`config.mk`:
```
export PLATFORM = asap7
export DESIGN_NAME = mem_arbiter_flat
export DESIGN_NICKNAME = d
export VERILOG_FILES = /design/src/rtl/sigma_mem_pkg.sv /design/src/rtl/mem_arbiter_if.sv /design/src/rtl/mem_arb_hold_counter.sv /design/src/rtl/mem_arbiter.sv /design/src/flat_wrapper.sv
export SDC_FILE = /design/constraint.sdc
export NUM_CORES = 1
export LEC_CHECK = 0
export BUFFER_PORTS_ARGS = -buffer_cell BUFx2_ASAP7_75t_R
export CORE_UTILIZATION = 38
export CORNER = WC
export CTS_CLUSTER_SIZE = 16
export DETAILED_ROUTE_END_ITERATION = 6
export GPL_TIMING_DRIVEN = 0
export HOLD_SLACK_MARGIN = 5.0
export PLACE_DENSITY = 0.95
export SYNTH_ARGS = -nofsm -noshare
export SYNTH_HDL_FRONTEND = slang
export SYNTH_SLANG_ARGS = --single-unit
```
`constraint.sdc`:
```
# times in ps, capacitances in fF
create_clock -name clock -period 800 [get_ports clock]
set_input_delay 160 -clock clock [delete_from_list [all_inputs] [get_ports clock]]
set_output_delay 160 -clock clock [all_outputs]
set_load 5 [all_outputs]
```
`src/rtl/sigma_mem_pkg.sv`:
```
// Shared definitions for the main-memory arbiter: bus widths, requester ids,
// arbiter state encoding and the state-to-grant decode.
// Optional feature macro used by the arbiter: MEM_ARB_ROUND_ROBIN_EN.
package sigma_mem_pkg;

    localparam int ADDR_MSB = 15;
    localparam int ADDR_LSB = 31;
    localparam int ADDR_W   = ADDR_LSB - ADDR_MSB + 1;
    localparam int DATA_W   = 32;
    localparam int BE_W     = 4;
    localparam int CNT_W    = 8;

    localparam logic REQ_CPU = 1'b0;
    localparam logic REQ_IOP = 1'b1;

    typedef enum logic [1:0] {
        ST_IDLE = 2'b00,
        ST_OWN0 = 2'b01,
        ST_OWN1 = 2'b10
    } arb_state_e;

    // One-hot grant vector (bit 0 = CPU, bit 1 = IOP) for a given owner state.
    function automatic logic [0:1] grant_of(input arb_state_e st);
        logic [0:1] g;
        case (st)
            ST_OWN0: g = 2'b10;
            ST_OWN1: g = 2'b01;
            default: g = 2'b00;
        endcase
        return g;
    endfunction

endpackage

```
`src/rtl/mem_arbiter_if.sv`:
```
// Bundle of requester-side and memory-side signals of the arbiter.
// Master modport is the environment (requesters + memory), slave is the arbiter.
// Optional feature macro used by the arbiter: MEM_ARB_ROUND_ROBIN_EN.
interface mem_arbiter_if;
    import sigma_mem_pkg::*;

    logic [0:1]               running;
    logic [0:1]               active;
    logic [ADDR_MSB:ADDR_LSB] address0;
    logic [ADDR_MSB:ADDR_LSB] address1;
    logic [0:DATA_W-1]        data_in0;
    logic [0:DATA_W-1]        data_in1;
    logic [0:BE_W-1]          write_en0;
    logic [0:BE_W-1]          write_en1;
    logic [ADDR_MSB:ADDR_LSB] mem_address;
    logic [0:DATA_W-1]        mem_data_in;
    logic [0:BE_W-1]          mem_write_en;

    modport master (
        output running, address0, address1, data_in0, data_in1, write_en0, write_en1,
        input  active, mem_address, mem_data_in, mem_write_en
    );

    modport slave (
        input  running, address0, address1, data_in0, data_in1, write_en0, write_en1,
        output active, mem_address, mem_data_in, mem_write_en
    );

endinterface

```
`src/rtl/mem_arb_hold_counter.sv`:
```
// Contended-ownership counter: counts owned cycles while the other requester
// waits and flags the last allowed cycle of a turn (count == MAX_HOLD-1).
// Optional feature macro used by the arbiter: MEM_ARB_ROUND_ROBIN_EN.
module mem_arb_hold_counter
    import sigma_mem_pkg::*;
#(
    parameter int MAX_HOLD = 16
) (
    input  logic clock,
    input  logic reset,
    input  logic clear_i,
    input  logic enable_i,
    output logic expired_o
);

    localparam logic [CNT_W-1:0] LIMIT = CNT_W'(MAX_HOLD - 1);
    localparam logic [CNT_W-1:0] ONE   = {{(CNT_W-1){1'b0}}, 1'b1};

    logic [CNT_W-1:0] count_q;
    logic [CNT_W-1:0] count_d;

    // Next count: clear has priority, otherwise count only while contended.
    always_comb begin
        count_d = count_q;
        if (clear_i) begin
            count_d = {CNT_W{1'b0}};
        end else if (enable_i) begin
            count_d = count_q + ONE;
        end else begin
            count_d = count_q;
        end
    end

    // Counter register with synchronous reset.
    always_ff @(posedge clock) begin
        if (reset) begin
            count_q <= {CNT_W{1'b0}};
        end else begin
            count_q <= count_d;
        end
    end

    assign expired_o = enable_i && (count_q == LIMIT);

endmodule

```
`src/rtl/mem_arbiter.sv`:
```
// Two-requester main-memory arbiter (CPU = requester 0, IOP = requester 1).
// Grants one owner at a time with a mandatory IDLE cycle on every handover,
// bounds contended ownership at MAX_HOLD cycles, and muxes the owner's
// address/data/byte enables onto the memory port (zeros while IDLE).
// Macro MEM_ARB_ROUND_ROBIN_EN: contention goes to the requester that did not
// own last; when undefined the IOP always wins contention.
module mem_arbiter
    import sigma_mem_pkg::*;
#(
    parameter int MAX_HOLD = 16
) (
    input  logic          clock,
    input  logic          reset,
    mem_arbiter_if.slave  bus
);

    arb_state_e state_q;
    arb_state_e state_d;
    logic       last_owner_q;
    logic       last_owner_d;
    logic [0:1] active_q;
    logic       hold_clear_s;
    logic       hold_en_s;
    logic       hold_expired_s;

    // The turn counter only runs while the non-owner is waiting.
    always_comb begin
        hold_en_s = 1'b0;
        case (state_q)
            ST_OWN0: hold_en_s = bus.running[1];
            ST_OWN1: hold_en_s = bus.running[0];
            default: hold_en_s = 1'b0;
        endcase
    end

    assign hold_clear_s = (state_q == ST_IDLE);

    mem_arb_hold_counter #(
        .MAX_HOLD (MAX_HOLD)
    ) u_hold (
        .clock     (clock),
        .reset     (reset),
        .clear_i   (hold_clear_s),
        .enable_i  (hold_en_s),
        .expired_o (hold_expired_s)
    );

    // State, last owner and registered grant.
    always_ff @(posedge clock) begin
        if (reset) begin
            state_q      <= ST_IDLE;
            last_owner_q <= REQ_IOP;
            active_q     <= 2'b00;
        end else begin
            state_q      <= state_d;
            last_owner_q <= last_owner_d;
            active_q     <= grant_of(state_d);
        end
    end

    // Next-state: every release goes through IDLE so enables never overlap.
    always_comb begin
        state_d      = state_q;
        last_owner_d = last_owner_q;
        case (state_q)
            ST_IDLE: begin
                case (bus.running)
                    2'b10: state_d = ST_OWN0;
                    2'b01: state_d = ST_OWN1;
                    2'b11: begin
`ifdef MEM_ARB_ROUND_ROBIN_EN
                        if (last_owner_q == REQ_CPU) begin
                            state_d = ST_OWN1;
                        end else begin
                            state_d = ST_OWN0;
                        end
`else
                        state_d = ST_OWN1;
`endif
                    end
                    default: state_d = ST_IDLE;
                endcase
            end
            ST_OWN0: begin
                if (!bus.running[0] || hold_expired_s) begin
                    state_d      = ST_IDLE;
                    last_owner_d = REQ_CPU;
                end else begin
                    state_d = ST_OWN0;
                end
            end
            ST_OWN1: begin
                if (!bus.running[1] || hold_expired_s) begin
                    state_d      = ST_IDLE;
                    last_owner_d = REQ_IOP;
                end else begin
                    state_d = ST_OWN1;
                end
            end
            default: begin
                state_d = ST_IDLE;
            end
        endcase
    end

    // Memory port mux on the registered state; IDLE drives all zeros.
    always_comb begin
        bus.mem_address  = {ADDR_W{1'b0}};
        bus.mem_data_in  = {DATA_W{1'b0}};
        bus.mem_write_en = {BE_W{1'b0}};
        case (state_q)
            ST_OWN0: begin
                bus.mem_address  = bus.address0;
                bus.mem_data_in  = bus.data_in0;
                bus.mem_write_en = bus.write_en0;
            end
            ST_OWN1: begin
                bus.mem_address  = bus.address1;
                bus.mem_data_in  = bus.data_in1;
                bus.mem_write_en = bus.write_en1;
            end
            default: begin
                bus.mem_address  = {ADDR_W{1'b0}};
                bus.mem_data_in  = {DATA_W{1'b0}};
                bus.mem_write_en = {BE_W{1'b0}};
            end
        endcase
    end

    assign bus.active = active_q;

endmodule

```
`src/flat_wrapper.sv`:
```
// flat-port wrapper written by rule: the top's interface ports become plain ports
module mem_arbiter_flat import sigma_mem_pkg::*;
#(
    parameter int MAX_HOLD = 16
)
  (clock, reset, bus_running, bus_address0, bus_address1, bus_data_in0, bus_data_in1, bus_write_en0, bus_write_en1, bus_active, bus_mem_address, bus_mem_data_in, bus_mem_write_en);
  mem_arbiter_if bus_i ();
  input  logic clock;
  input  logic reset;
  input wire logic [$bits(bus_i.running)-1:0] bus_running;
  input wire logic [$bits(bus_i.address0)-1:0] bus_address0;
  input wire logic [$bits(bus_i.address1)-1:0] bus_address1;
  input wire logic [$bits(bus_i.data_in0)-1:0] bus_data_in0;
  input wire logic [$bits(bus_i.data_in1)-1:0] bus_data_in1;
  input wire logic [$bits(bus_i.write_en0)-1:0] bus_write_en0;
  input wire logic [$bits(bus_i.write_en1)-1:0] bus_write_en1;
  output wire logic [$bits(bus_i.active)-1:0] bus_active;
  output wire logic [$bits(bus_i.mem_address)-1:0] bus_mem_address;
  output wire logic [$bits(bus_i.mem_data_in)-1:0] bus_mem_data_in;
  output wire logic [$bits(bus_i.mem_write_en)-1:0] bus_mem_write_en;
  assign bus_i.running = bus_running;
  assign bus_i.address0 = bus_address0;
  assign bus_i.address1 = bus_address1;
  assign bus_i.data_in0 = bus_data_in0;
  assign bus_i.data_in1 = bus_data_in1;
  assign bus_i.write_en0 = bus_write_en0;
  assign bus_i.write_en1 = bus_write_en1;
  assign bus_active = bus_i.active;
  assign bus_mem_address = bus_i.mem_address;
  assign bus_mem_data_in = bus_i.mem_data_in;
  assign bus_mem_write_en = bus_i.mem_write_en;
  mem_arbiter #(.MAX_HOLD(MAX_HOLD)) u_core (.clock(clock), .reset(reset), .bus(bus_i));
endmodule
```
==> flow_metrics.tcl, run 1 <==
set metrics [dict create \
    fin_crit_sh_pct 67.9 \
    firstDrtPassIters 2 \
    rsz0062_at_grt "no" \
    cp-start-kind "flop" \
    cts.hold.buffers_added 0 \
    fin_tns_setup_ps 0 \
    async_flop_share_pct 0 \
    netlist_area_um2 17.0 \
    ys_seq_elements 12 \
    avgViaCountPerCell 6.46 \
    clk_pin_slew_worst_paths_ps 36 \
    p_per_area_mw_per_mm2 1630 \
    ys_seq_area_share_pct 20.6 \
    cts_setup_buffers 0 \
    ios 165 \
    vias 2262 \
    drt_iter0_drc 11 \
    crit_path_start "u_core.state_q[1]$_SDFF_PP0_" \
    rows 24 \
    ys_types 25 \
    antenna_left 0 \
    status "finished, final reports clean" \
    crit_family "buffers and inverters" \
    htreeDepth 1 \
    yosysTopAreaCellShare_pct 40.9 \
    cap_violations 0 \
    synthToLayoutAreaGrowth_pct 80.5 \
    grt_use_m4_pct 5.29 \
    crit_end "bus_mem_address[11]" \
    r2r_start "u_core.u_hold.count_q[1]$_SDFFE_PP0P_" \
    cp_common_cell "BUFx2" \
    drc 0 \
    grt_use_total_pct 10.9 \
    cp.arrival_ps 383 \
    gp_congestion 0.614 \
    hold_violations 0 \
    cts_tree "built" \
    worst_pin_slew_ps 79.7 \
    grt_max_degree 11 \
    first_global_vias 2138 \
    syn_area_per_cell_um2 0.127 \
    nets 413 \
    dieArea_um2 75.5 \
    fin_crit_ps 543 \
    netlist_instances 134 \
    skew_ps 4.82 \
    cp_slowest_cell "DFFHQNx1" \
    yosys-top-cells-count "53 x AO22x1, 12 x BUFx2, 12 x DFFHQNx1" \
    crit_type "flop to output pin" \
    hpwl_um 618 \
    r2r_end "u_core.u_hold.count_q[7]$_SDFFE_PP0P_" \
    fmax_ghz 1.84 \
    routedWlPerCell_um 2.01 \
    synth_area_leader_cell "AO22x1" \
    grt_pass1_wl_um 1060 \
    endpoint_kind "output pin" \
    cts_buffers 3 \
    cts_root_buffer "BUFx2" \
    yosysWarnings 1 \
    setup_viol 0 \
    max-vdd-ir-drop_uv 513 \
    m2_length_um 222 \
    synth_nets 244 \
    drv_slew 0 \
    use_m2_pct 21.7 \
    critPathRequiredTime_ps 640 \
    cp.depth 6 \
    gr-max-usage-layer "M2" \
    overflow 0 \
    clock_path_buffers 2 \
    cp_cell_sequence "BUFx6f > INVx1 > AND2x2 > BUFx2 > AO22x1 > BUFx2" \
    die_w_um 8.69 \
    regToRegSetupSlack_ps 463 \
    clkLatencyLatePin_ps 61 \
    yosys-top-cells-area "AO22x1 41%, DFFHQNx1 21%, BUFx2 5.1%, OA21x2 4.2%, OAI21x1 3.4%" \
    hp-class "flop to flop" \
    max_stage_delay_ps 84 \
    critPathBufInv 4 \
    synth.most_common_cell "AO22x1" \
    clock-sinks 12 \
    rr_worst_depth 4 \
    drt_wl_total_um 702 \
    p_leak_nw 394 \
    core_area_um2 43.0 \
    die_h_um 8.69 \
    num_antenna_cells 0 \
    worstPathMaxFanout 10 \
    drive_gt1_share_pct 66.9 \
    io_buffers 164 \
    total_power_w 0.0000502 \
    max_slew_margin_pct 75.1 \
    m3_usage_pct 19.4 \
    cts_resized 0 \
    ys.flop_type "DFFHQNx1" \
    start_util_pct 39.5 \
    m3_length_um 269 \
    m4WireLength_um 111 \
]
cell usage in the layout, fill, tap and decap left out:
master | netlist | layout
AND4x1 | 1 | 1
BUFx4f | 0 | 1
OR4x2 | 3 | 3
OAI21x1 | 5 | 5
OAI22x1 | 1 | 1
OR3x1 | 4 | 4
AND2x2 | 3 | 3
OR2x4 | 1 | 1
AND3x1 | 3 | 3
NOR3x1 | 1 | 1
OA21x2 | 7 | 7
INVx1 | 10 | 10
OR5x1 | 3 | 3
OR4x1 | 1 | 1
BUFx6f | 3 | 3
AO22x1 | 53 | 53
OA22x2 | 1 | 1
AO31x2 | 1 | 1
NAND2x1 | 4 | 4
OA211x2 | 1 | 1
BUFx2 | 12 | 179
XNOR2x2 | 1 | 1
AND3x2 | 1 | 1
DFFHQNx1 | 12 | 12
NOR2x1 | 1 | 1
AOI21x1 | 1 | 1
metrics by stage:
step	instance area, um^2	setup slack (ps)	hold WS (ps)	util [%]	cells
after detailed placement	30.4	329	95.0	70.6	346
final	30.7	257	94.5	71.3	350
after global routing	30.7	243	98.4	71.3	350
after global placement	30.4	333	93.6	70.6	346
after floorplan	17.0	363	86.7	-	134
after CTS	30.7	257	94.4	71.3	350
kinds of logic (layout without fill, tap and decap cells):
group | Yosys count | count (layout) | synth area share (%)
compound gates | 70 | 70 | 53.0
simple gates | 26 | 26 | 15.3
buf+inv | 25 | 193 | 10.3
flops | 12 | 12 | 20.6
xor+xnor | 1 | 1 | 0.943
worst min-delay path by stage:
stage,startpoint,end,slack [ps],depth (start not counted)
finish,u_core.u_hold.count_q[2]$_SDFFE_PP0P_,u_core.u_hold.count_q[2]$_SDFFE_PP0P_,94,1
global route,u_core.u_hold.count_q[2]$_SDFFE_PP0P_,u_core.u_hold.count_q[2]$_SDFFE_PP0P_,98,1
CTS,u_core.u_hold.count_q[2]$_SDFFE_PP0P_,u_core.u_hold.count_q[2]$_SDFFE_PP0P_,94,1
detailed placement,u_core.u_hold.count_q[2]$_SDFFE_PP0P_,u_core.u_hold.count_q[2]$_SDFFE_PP0P_,95,1
global placement,u_core.u_hold.count_q[2]$_SDFFE_PP0P_,u_core.u_hold.count_q[2]$_SDFFE_PP0P_,94,1
floorplan,u_core.u_hold.count_q[2]$_SDFFE_PP0P_,u_core.u_hold.count_q[2]$_SDFFE_PP0P_,87,1
routing by layer:
layer,up-vias,share of wire (%)
M7,-,0
M5,2,14
M6,0,0
M4,102,16
M3,256,38
M1,867,-
M2,1035,32
worst register-to-register path, stage by stage (launching register included):
cell      delay (ps)
DFFHQNx1         110
OR3x1             65
OR5x1             85
OA21x2            43
OA21x2            36
power by group:
part	leakage, nW	internal (W)	switching (W)
registers	31.1	0.0000142	0.0000000969
clock network	4.71	0.00000476	0.00000463
logic	358	0.0000125	0.0000136
total	394	0.0000315	0.0000183
registers in the layout (all words and copies together) (netlist names):
| name | count |
|---|---|
| u_core.bus.active | 2 |
| u_core.state_q | 2 |
| u_core.u_hold.count_q | 8 |
area by class of cell:
| cell class | instances | area [um^2] |
|---|---|---|
| tap | 48 | 1.40 |
| multi-input combinational | 97 | 11.8 |
| timing repair buffer | 164 | 12.0 |
| buffer | 15 | 1.31 |
| sequential | 12 | 3.50 |
| fill | 231 | 12.3 |
| clock buffer | 4 | 0.335 |
| inverter | 10 | 0.437 |
(Power assumes the default switching activity.)
==> run 2, diff against run 1 <==
--- a/config.mk
+++ b/config.mk
@@ -6,13 +6,13 @@
 export NUM_CORES = 1
 export LEC_CHECK = 0
 export BUFFER_PORTS_ARGS = -buffer_cell BUFx2_ASAP7_75t_R
-export CORE_UTILIZATION = 38
+export CORE_UTILIZATION = 35
 export CORNER = WC
 export CTS_CLUSTER_SIZE = 16
 export DETAILED_ROUTE_END_ITERATION = 6
 export GPL_TIMING_DRIVEN = 0
 export HOLD_SLACK_MARGIN = 5.0
-export PLACE_DENSITY = 0.95
+export PLACE_DENSITY = 0.93
 export SYNTH_ARGS = -nofsm -noshare
 export SYNTH_HDL_FRONTEND = slang
 export SYNTH_SLANG_ARGS = --single-unit
==> constraint.sdc (replaced) <==
# times in ps, capacitances in fF
create_clock -name clock -period 552 [get_ports clock]
set_input_delay 110.4 -clock clock [delete_from_list [all_inputs] [get_ports clock]]
set_output_delay 110.4 -clock clock [all_outputs]
set_load 5 [all_outputs]
==> flow_metrics.tcl, run 2 (synthesis results as in run 1) <==
set metrics [dict create \
    hold_violations 0 \
    largest_register_ffs 8 \
    drt_iter0_drc 15 \
    clock-sinks 12 \
    nets 413 \
    antenna_left 0 \
    rows 25 \
    critPathBufInv 4 \
    overflow 0 \
    cp_cell_sequence "BUFx6f > INVx1 > AND2x2 > BUFx2 > AO22x1 > BUFx2" \
    first_global_vias 2100 \
    cts_resized 0 \
    total_power_w 0.0000727 \
    cp.arrival_ps 390 \
    clk_pin_slew_worst_paths_ps 36 \
    final_common_cell "BUFx2" \
    max_stage_delay_ps 85 \
    crit_family "buffers and inverters" \
    drv_slew 0 \
    avgViaCountPerCell 6.34 \
    cts.hold.buffers_added 0 \
    largest-register "u_core.u_hold.count_q" \
    m3_length_um 293 \
    routedWlPerCell_um 2.07 \
    endpoint_kind "output pin" \
    max-vdd-ir-drop_uv 678 \
    cp_common_cell "BUFx2" \
    grt_use_total_pct 10.3 \
    m4WireLength_um 122 \
    die_w_um 8.97 \
    gp_congestion 0.607 \
    fill_cells 290 \
    grt_max_degree 11 \
    max_slew_margin_pct 74.4 \
    cts_tree "built" \
    rsz0062_at_grt "no" \
    m2_length_um 214 \
    start_util_pct 36.5 \
    status "finished, final reports clean" \
    p_per_area_mw_per_mm2 2360 \
    cp_slowest_cell "DFFHQNx1" \
    p_leak_nw 394 \
    drc 0 \
    hpwl_um 648 \
    cts_root_buffer "BUFx2" \
    fin_crit_ps 500 \
    most-common-layout-cells "179 x BUFx2, 53 x AO22x1, 12 x DFFHQNx1" \
    htreeDepth 1 \
    fin_tns_setup_ps 0 \
    drive_gt1_share_pct 66.9 \
    worstPathMaxFanout 10 \
    layoutNonFillerInstCount 352 \
    drt_wl_total_um 728 \
    clock_path_buffers 2 \
    core_area_um2 46.7 \
    hp-class "primary input to flop" \
    critPathRequiredTime_ps 442 \
    cp-start-kind "flop" \
    placed_cells 348 \
    firstDrtPassIters 3 \
    crit_type "flop to output pin" \
    clkLatencyLatePin_ps 61 \
    fin_crit_sh_pct 90.6 \
    setup_viol 0 \
    synthToLayoutAreaGrowth_pct 80.8 \
    io_buffers 164 \
    worst_pin_slew_ps 81.8 \
    fmax_ghz 2.00 \
    cap_violations 0 \
    die_h_um 8.97 \
    num_antenna_cells 0 \
    grt_pass1_wl_um 1030 \
    dieArea_um2 80.5 \
    cts_setup_buffers 0 \
    vias 2232 \
    cts_buffers 3 \
    ios 165 \
    skew_ps 4.56 \
]
run 2: cell counts in the layout (fill, tap and decap cells not counted):
Identical to the previous run, type by type.
run 2: where the power goes:
group / total, W / switching, W / internal (W)
logic: 0.0000383 / 0.0000198 / 0.0000182
registers: 0.0000208 / 0.000000150 / 0.0000206
clock network: 0.0000137 / 0.00000679 / 0.00000690
run 2: final timing paths:
check                                             start  slack (ps)                                    end  depth (start not counted)
setup reg to reg  u_core.u_hold.count_q[1]$_SDFFE_PP0P_         213  u_core.u_hold.count_q[7]$_SDFFE_PP0P_                          4
hold reg to reg   u_core.u_hold.count_q[2]$_SDFFE_PP0P_          93  u_core.u_hold.count_q[2]$_SDFFE_PP0P_                          1
hold / removal                                    reset          88           u_core.state_q[1]$_SDFF_PP0_                          3
setup / recovery           u_core.state_q[1]$_SDFF_PP0_          52                     bus_mem_data_in[2]                          6
run 2: routing by layer:
layer	track usage [%]	vias up	share of wire (%)
M5	6.43	0	13
M1	-	867	-
M2	19.3	1064	29
M3	20.0	208	40
M6	0	0	0
M7	0	-	0
M4	5.04	93	17
run 2: area by class of cell:
cell class	instances	area, um^2	area share [%]
Clock buffer	4	0.335	1.09
Multi-Input combinational cell	97	11.8	38.2
Tap cell	50	1.46	4.74
Timing Repair Buffer	164	12.0	38.9
Sequential cell	12	3.50	11.4
Buffer	15	1.31	4.27
Inverter	10	0.437	1.42
run 2: through the flow:
stage | setup slack (ps) | util (%) | area [um^2] | hold WS [ps]
6_report | 51.9 | 65.9 | 30.8 | 87.8
4_1_cts | 49.7 | 65.9 | 30.8 | 86.1
5_1_grt | 37.6 | 65.9 | 30.8 | 85.6
2_1_floorplan | 165 | - | 17.0 | 86.7
3_5_place_dp | 127 | 65.2 | 30.4 | 94.7
3_3_place_gp | 132 | 65.2 | 30.4 | 93.1
run 2: worst register-to-register path, delay by kind of cell, from the launching register on:
| family | cells | stage delay (ps) |
|---|---|---|
| compound gates | 2 | 78 |
| simple gates | 2 | 150 |
| flops | 1 | 111 |
